===== config.mk =====
export PLATFORM = asap7
export DESIGN_NAME = mem_io_responder_flat
export DESIGN_NICKNAME = d
export VERILOG_FILES = /design/src/rtl/mem_io_responder_if.sv /design/src/rtl/mem_io_responder.sv /design/src/flat_wrapper.sv
export SDC_FILE = /design/constraint.sdc
export NUM_CORES = 2
export LEC_CHECK = 0
export BUFFER_PORTS_ARGS = -buffer_cell BUFx2_ASAP7_75t_R
export CORE_MARGIN = 2
export CORE_UTILIZATION = 66
export CORNER = TC
export CTS_BUF_LIST = BUFx4_ASAP7_75t_R
export DETAILED_ROUTE_END_ITERATION = 16
export GPL_TIMING_DRIVEN = 0
export PLACE_DENSITY = 0.95
export SYNTH_ARGS = -nofsm -noshare
export SYNTH_HDL_FRONTEND = slang
export SYNTH_SLANG_ARGS = --single-unit

===== constraint.sdc =====
# times in ps, capacitances in fF
create_clock -name clk -period 860 [get_ports clk]
set_input_delay 172 -clock clk [delete_from_list [all_inputs] [get_ports clk]]
set_output_delay 172 -clock clk [all_outputs]
set_load 3 [all_outputs]

===== src/rtl/mem_io_responder_if.sv =====
// Processor-side memory bus of the 8-bit multicycle MIPS core.
// The CPU drives the master modport; the memory responder answers on the slave modport.
interface mem_io_responder_if #(
  parameter int WIDTH = 8
);
  logic             memread;
  logic             memwrite;
  logic [WIDTH-1:0] adr;
  logic [WIDTH-1:0] writedata;
  logic [WIDTH-1:0] memdata;

  modport master (
    output memread,
    output memwrite,
    output adr,
    output writedata,
    input  memdata
  );

  modport slave (
    input  memread,
    input  memwrite,
    input  adr,
    input  writedata,
    output memdata
  );
endinterface


===== src/rtl/mem_io_responder.sv =====
// Memory-side responder for the MIPS bus. It serves RAM below IOBASE and an I/O page above it.
// The I/O page holds GPIO, an 8-bit reloading timer and the overflow interrupt flag.
module mem_io_responder #(
  parameter int               WIDTH  = 8,
  parameter logic [WIDTH-1:0] IOBASE = 8'hF0
) (
  input  logic                clk,
  input  logic                reset,
  mem_io_responder_if.slave   bus,
  input  logic [WIDTH-1:0]    gpio_in,
  output logic [WIDTH-1:0]    gpio_out,
  output logic                irq
);

  localparam int               RAM_DEPTH = int'(IOBASE);
  localparam logic [WIDTH-1:0] ALL_ONES  = '1;
  localparam logic [WIDTH-1:0] OFF_GPO   = WIDTH'(0);
  localparam logic [WIDTH-1:0] OFF_GPI   = WIDTH'(1);
  localparam logic [WIDTH-1:0] OFF_TCNT  = WIDTH'(2);
  localparam logic [WIDTH-1:0] OFF_TCTRL = WIDTH'(3);
  localparam logic [WIDTH-1:0] OFF_TRLD  = WIDTH'(4);
  localparam logic [WIDTH-1:0] OFF_TSTAT = WIDTH'(5);

  logic [WIDTH-1:0] ram_q [RAM_DEPTH];
  logic [WIDTH-1:0] memdata_q, memdata_d;
  logic [WIDTH-1:0] gpio_out_q, gpio_out_d;
  logic [WIDTH-1:0] sync1_q, sync2_q;
  logic [WIDTH-1:0] tcount_q, tcount_d;
  logic [WIDTH-1:0] treload_q, treload_d;
  logic [1:0]       tctrl_q, tctrl_d;
  logic             ovf_q, ovf_d;

  logic             is_ram_s;
  logic [WIDTH-1:0] io_off_s;
  logic [WIDTH-1:0] rdata_s;
  logic             wr_io_s;
  logic             ovf_set_s;

  assign is_ram_s = (bus.adr < IOBASE);
  assign io_off_s = bus.adr - IOBASE;
  assign wr_io_s  = bus.memwrite && !is_ram_s;

  // Read mux over RAM and the I/O page.
  always_comb begin
    rdata_s = '0;
    if (is_ram_s) begin
      rdata_s = ram_q[bus.adr];
    end else begin
      case (io_off_s)
        OFF_GPO:   rdata_s = gpio_out_q;
        OFF_GPI:   rdata_s = sync2_q;
        OFF_TCNT:  rdata_s = tcount_q;
        OFF_TCTRL: rdata_s = {(WIDTH-2)'(0), tctrl_q};
        OFF_TRLD:  rdata_s = treload_q;
        OFF_TSTAT: rdata_s = {(WIDTH-1)'(0), ovf_q};
        default:   rdata_s = '0;
      endcase
    end
  end

  // Next-state logic: timer step first, then CPU writes take precedence.
  always_comb begin
    memdata_d  = bus.memread ? rdata_s : memdata_q;
    gpio_out_d = gpio_out_q;
    tctrl_d    = tctrl_q;
    treload_d  = treload_q;
    tcount_d   = tcount_q;
    ovf_set_s  = 1'b0;
    ovf_d      = ovf_q;
    if (tctrl_q[0]) begin
      if (tcount_q == ALL_ONES) begin
        tcount_d  = treload_q;
        ovf_set_s = 1'b1;
      end else begin
        tcount_d  = tcount_q + WIDTH'(1);
      end
    end else begin
      tcount_d = tcount_q;
    end
    if (wr_io_s) begin
      case (io_off_s)
        OFF_GPO:   gpio_out_d = bus.writedata;
        OFF_TCNT: begin
          // A CPU load replaces the wrap, so it must not raise ovf either.
          tcount_d  = bus.writedata;
          ovf_set_s = 1'b0;
        end
        OFF_TCTRL: tctrl_d   = bus.writedata[1:0];
        OFF_TRLD:  treload_d = bus.writedata;
        OFF_TSTAT: ovf_d     = bus.writedata[0] ? 1'b0 : ovf_q;
        default:   gpio_out_d = gpio_out_q;
      endcase
    end else begin
      gpio_out_d = gpio_out_q;
    end
    if (ovf_set_s) begin
      ovf_d = 1'b1;
    end else begin
      ovf_d = ovf_d;
    end
  end

  // Register state; reset beats every concurrent bus or timer event.
  always_ff @(posedge clk) begin
    if (reset) begin
      memdata_q  <= '0;
      gpio_out_q <= '0;
      sync1_q    <= '0;
      sync2_q    <= '0;
      tcount_q   <= '0;
      treload_q  <= '0;
      tctrl_q    <= 2'b00;
      ovf_q      <= 1'b0;
    end else begin
      memdata_q  <= memdata_d;
      gpio_out_q <= gpio_out_d;
      sync1_q    <= gpio_in;
      sync2_q    <= sync1_q;
      tcount_q   <= tcount_d;
      treload_q  <= treload_d;
      tctrl_q    <= tctrl_d;
      ovf_q      <= ovf_d;
    end
  end

  // RAM array; contents survive reset.
  always_ff @(posedge clk) begin
    if (!reset && bus.memwrite && is_ram_s) begin
      ram_q[bus.adr] <= bus.writedata;
    end
  end

  assign bus.memdata = memdata_q;
  assign gpio_out    = gpio_out_q;
  assign irq         = ovf_q & tctrl_q[1];

endmodule

===== src/flat_wrapper.sv =====
// flat-port wrapper written by rule: the top's interface ports become plain ports
module mem_io_responder_flat 
#(
  parameter int               WIDTH  = 8,
  parameter logic [WIDTH-1:0] IOBASE = 8'hF0
)
  (clk, reset, gpio_in, gpio_out, irq, bus_memread, bus_memwrite, bus_adr, bus_writedata, bus_memdata);
  mem_io_responder_if #(.WIDTH(WIDTH)) bus_i ();
  input  logic clk;
  input  logic reset;
  input  logic [WIDTH-1:0] gpio_in;
  output logic [WIDTH-1:0] gpio_out;
  output logic irq;
  input wire logic [$bits(bus_i.memread)-1:0] bus_memread;
  input wire logic [$bits(bus_i.memwrite)-1:0] bus_memwrite;
  input wire logic [$bits(bus_i.adr)-1:0] bus_adr;
  input wire logic [$bits(bus_i.writedata)-1:0] bus_writedata;
  output wire logic [$bits(bus_i.memdata)-1:0] bus_memdata;
  assign bus_i.memread = bus_memread;
  assign bus_i.memwrite = bus_memwrite;
  assign bus_i.adr = bus_adr;
  assign bus_i.writedata = bus_writedata;
  assign bus_memdata = bus_i.memdata;
  mem_io_responder #(.WIDTH(WIDTH), .IOBASE(IOBASE)) u_core (.clk(clk), .reset(reset), .bus(bus_i), .gpio_in(gpio_in), .gpio_out(gpio_out), .irq(irq));
endmodule

# Word level (Yosys, flattened, before mapping)
# Memories as Yosys holds them, arrays and structs flattened.
# Index checks and enable logic that the tools add are counted.
dict set report word_totals {
  word_cells 48
  mem_bits_rw 1920
  n_memories 1
  regBits 51
  inputBits 28
}
# memory words width rd rd_ports_with_merged_regs wr line_no
set memory_table {}
lappend memory_table {u_core.ram_q 240 8 1 0 1 mem_io_responder.sv:24} ;# logic [WIDTH-1:0] ram_q [RAM_DEPTH];
dict set report op_classes {
  n_eq_ne 6
  n_lt_le_gt_ge 1
  n_reduce_logical 13
  muxes 16
  bitwise_logic 1
  add_sub_neg 2
}
# cell n
set op_table {}
lappend op_table {{$pmux W8 S6} 1}
lappend op_table {{$mux W8} 5}
lappend op_table {{$eq A8 B2 Y1 const B} 2}
lappend op_table {{$eq A8 B3 Y1 const B} 2}
lappend op_table {{$mux W1} 10}
lappend op_table {{$add A8 B1 Y8 const B} 1}
lappend op_table {{$eq A8 B1 Y1 const B} 1}
lappend op_table {{$eq A8 B8 Y1 const B} 1}
lappend op_table {{$logic_not A8 Y1} 1}
lappend op_table {{$lt A8 B8 Y1 const B} 1}
lappend op_table {{$sub A8 B8 Y8 const B} 1}
lappend op_table {{$reduce_and A2 Y1} 3}
lappend op_table {{$reduce_bool A2 Y1} 3}
lappend op_table {{$logic_and A1 B1 Y1} 3}
lappend op_table {{$reduce_and A3 Y1} 1}
lappend op_table {{$logic_not A1 Y1} 2}
lappend op_table {{$and A1 B1 Y1} 1}

# Logic depth before layout (Yosys ltp)
dict set report logic_depth {
  word_depth 7
  ltp_mapped 14
  mapped_depth_nobuf 8
}

# Worst setup path after synthesis
# Ideal clock, no wire load.
dict set report synth_path {
  path_kind {input port to flip-flop}
  start {input port bus_adr[7]}
  end {memory u_core.ram_q[176][5]}
  n_path_buf 6
  arrival_time_ps 472.9
  path_stages 14
  setup_ps 18.0
  setup_slack_ps 369.2
  cell_sequence {BUFx3 -> AND3x1 -> BUFx6f -> NAND2x2 -> AND2x4 -> BUFx6f -> AND3x1 -> BUFx6f -> INVx1 -> OR4x1 -> BUFx6f -> BUFx12f -> NAND2x1 -> OA21x2}
}
dict set report synth_via {
  elab_chain_len 4
}
# item line_no
set synth_lines {}
lappend synth_lines {{start, declared} flat_wrapper.sv:16} ;# input wire logic [$bits(bus_i.adr)-1:0] bus_adr;
lappend synth_lines {{$lt A8 B8 Y1} mem_io_responder.sv:39} ;# assign is_ram_s = (bus.adr < IOBASE);
lappend synth_lines {{$logic_and A1 B1 Y1} mem_io_responder.sv:128} ;# if (!reset && bus.memwrite && is_ram_s) begin
lappend synth_lines {{$mux W1} mem_io_responder.sv:128}
lappend synth_lines {{$mux W1 (implied by the code)} mem_io_responder.sv:129} ;# ram_q[bus.adr] <= bus.writedata;
lappend synth_lines {{end, declared} mem_io_responder.sv:24}
# Several ways; a longest one is shown, not always the timed one.

# Worst setup path after layout
dict set report layout_path {
  start {input port bus_adr[5]}
  end {memory u_core.ram_q[213][2]}
}
# Same word-level chain as after synthesis.

==> results by stage <==
Power:
- In this run the static leakage power is 1397 nW.
- The overall power after layout is 5.739 mW.
- Power spread over the standard cell area amounts to 4033 nW/um^2.
- The worst ir drop on vdd is 1.499 mV.

Route:
- The wire length per cell is 4.618 um.
- The count of nets left with antenna violations once routing finished came out at 0.
- In this run, the number of DRC markers left after iteration 0 of detailed routing was 4986.
- The routed layout has 121200 vias.
- For this block, the routed nets add up to 54440 um of wire.
- In the routed layout, each cell is associated on average with a via count of 10.28.
- The pre-antenna-repair detailed-routing pass consisted of 8 iterations.
- The residual DRC count is 0.

Cells and area:
- The number of nets in the finished design is 11210.
- Fill cells in the final layout number 8818.
- The diode insertion count for antenna repair is 0.
- The area of combinational cells with multiple inputs is 660.5 um^2.
- Summing all flip-flop and latch instances after layout gives 574.7 um^2.
- The non-filler instance count after layout is 11790.
- The fraction of final layout cells with drive strength greater than 1 is 0.3835.
- Summing all non-filler instances in the final layout gives an area of 1423 um^2.
- Relative to the synthesized area, the layout overhead comes to 4.923%.

Placed design:
- The number of input and output port buffers inserted is 33.
- The HPWL reported at the end of detailed placement is 38660 um.
- Counting tap cells, the placed design contains a total of 11250 instances.
- The setup slack after placement is 195.3 ps.
- Summing all placed instances gives a cell area of 1371 um^2.
- The congestion estimate from routability-driven global placement came to 0.8075.

Hold path:
- The tightest min-delay check is of the in -> reg type.

Floorplan:
- The total area inside the core boundary comes to 2040 um^2.
- The floorplan step set the die height to 49.33 um.
- The total die area is 2434 um^2.
- The effective utilization at floorplan is 0.6647.
- 45 I/O pins were placed.
- The floorplan has 167 rows.
- The die outline width is 49.33 um.

Yosys:
- The distinct cell type count of the synthesized netlist is 33.
- Synthesis produced a netlist whose cell count is 10800.
- For this run, the number of Yosys warnings is 1.
- By area the synthesized netlist is led by DFFHQNx1 (42%), NAND2x1 (13%), OA21x2 (10%), OA211x2 (8.4%), AO21x1 (7.6%).
- The share of synthesized area in the top cell type comes to 0.4238.
- The share of the yosys chip area belonging to registers is 0.4238.
- Synthesis inferred 1971 register bits.
- The synthesized design spends more area on one cell type than any other, namely DFFHQNx1.
- The number of nets produced by synthesis is 10830.
- After synthesis the cells add up to 1356 um^2.
- The average instance in the mapped netlist occupies 0.1256 um^2.
- The dominant synthesized flop cell is DFFHQNx1.
- Counting flops with an async set or reset pin after synthesis yields a share of 0.

Clock network:
- The number of post-CTS setup repair buffers is 0.
- The clock tree buffer depth is 4.
- Counting the buffers created by CTS gives 344.
- The CTS H-tree depth is 5.
- Once the clock tree was built, the resizer swapped 0 gates to a different size.
- The clock net in this run drives a total of 1971 sinks.
- At the later pin of the worst-skew pair, clock insertion delay measures 172 ps.
- Clock-pin slew was measured on the worst setup and hold paths at 19 ps.
- The post-cts hold buffer count is 0.
- Clock tree synthesis selected as its root buffer the cell BUFx4.
- TritonCTS built the clock tree.

Timing:
- The final setup slack of the worst path is 301.3 ps.
- The setup skew after layout is 11.85 ps.
- The shortest period the worst path allows is 558.7 ps.
- The slew at the pin with the worst max-slew slack is 172.1 ps.
- The count of final hold-check violations was 0.
- The aggregate negative setup slack is 0 ps.
- The final cycle utilization of the critical path is 0.6497.
- The final max-slew violation count is 0.
- Derived from the worst setup path, the maximum achievable clock frequency is 1.790 GHz.
- Setup violations remaining at the end of the flow were counted as 0.
- The worst pin sits at a relative slew slack of 0.4621.
- Setup repair after global routing left no endpoint under its margin.

GRT:
- The number of global-route vias before repair is 98900.
- The first-pass GRT wire length is 71230 um.
- The combined global-route utilization of all metal layers is 0.2536.
- The largest net degree at the start of global routing is 17.
- The total overflow left after global routing is 0.

Worst setup path:
- The arrival time at the worst endpoint is 704 ps.
- The critical-path maximum fanout is 10.
- The nature of the critical path startpoint is an input port.
- The startpoint-to-endpoint class of the critical path is in -> reg.
- STA classifies the critical path endpoint as a register.
- The data required time at the worst endpoint is 1006 ps.

Flow run:
- The number of maximum-capacitance violations is 0.

Outcome:
- The run finished with clean final reports.
==> path summary, 6_finish.rpt <==
check,start,to,slack [ps],depth (start not counted)
max reg2reg,u_core.ram_q[171][4],u_core.bus.memdata[4],511,8
max,bus_adr[5],u_core.ram_q[213][2],301,10
min reg2reg,u_core.sync1_q[1],u_core.sync2_q[1],44,1
min,gpio_in[6],u_core.sync1_q[6],20,2
==> cell usage after synthesis, types with 10 or more instances <==
cell type  count
NAND2x1     1983
DFFHQNx1    1971
OA21x2      1387
AO21x1      1177
INVx1        984
OA211x2      971
BUFx2        845
NOR2x1       392
AND3x1       251
OA33x2       176
AND2x2       165
OR3x1        161
BUFx3        136
OR2x2         61
OR4x1         26
AND4x1        20
BUFx6f        16
OAI21x1       15
AO32x1        12
AO22x1        10
==> worst max-delay path, stage by stage <==
cell and delay (ps):
BUFx2 29, BUFx3 42, INVx2 36, NAND2x1 76, NOR2x1 75, AND2x2 56, BUFx2 47, BUFx2 47
NAND2x1 54, OA21x2 38
==> state kept, by name, indices dropped and copies added, names as in the netlist <==
name	count
u_core.sync1_q	8
u_core.sync2_q	8
u_core.tctrl_q	2
u_core.bus.memdata	8
u_core.gpio_out	8
u_core.ram_q	1920
u_core.treload_q	8
u_core.tcount_q	8
u_core.ovf_q	1
==> layer usage <==
layer	wire length [um]	vias up	global-route usage
M1	-	37200	-
M2	10860	59010	0.4390
M3	21480	18020	0.4406
M4	14090	5604	0.2186
M5	6510	1230	0.1707
M6	1322	167	0.003947
M7	166	-	0.002602
==> layout by cell type (no fill, tap or decap), types with 26 or more instances in the layout <==
cell type and n:
NAND2x1 1983, DFFHQNx1 1971, OA21x2 1387, AO21x1 1177, INVx1 984, OA211x2 971, BUFx2 878, BUFx4 476
NOR2x1 392, AND3x1 251, OA33x2 176, AND2x2 165, OR3x1 161, BUFx3 136, OR2x2 61, INVx2 60
OR4x1 26
==> per-stage QoR <==
step	hold slack (ps)	utilization
floorplan	48.86	-
global placement	49.76	0.6719
detailed placement	50.00	0.6719
CTS	13.73	0.6974
global route	9.981	0.6974
finish	19.66	0.6974
==> final cells by class <==
type,instances,area share
Tap cell,418,0.008565
Timing Repair Buffer,33,0.001691
Sequential cell,1971,0.4039
Clock inverter,61,0.002531
Buffer,1007,0.05472
Multi-Input combinational cell,6835,0.4641
Clock buffer,476,0.03414
Inverter,986,0.03033
==> kinds of logic after synthesis <==
group,Yosys count,synth area share
AOI/OAI and AO/OA,3763,0.2879
and+or+nand+nor,3069,0.1988
buffers and inverters,1993,0.08924
DFF,1971,0.4238
xor gates and xnor gates,3,0.0003548
==> where the power goes <==
part / switching (mW) / total, mW / internal [mW] / leakage [nW]
logic: 0.453 / 0.772 / 0.318 / 911
clock network: 1.04 / 2.04 / 0.997 / 60.0
registers: 0.0620 / 2.93 / 2.87 / 426
Power figures use the tool's default switching activity.
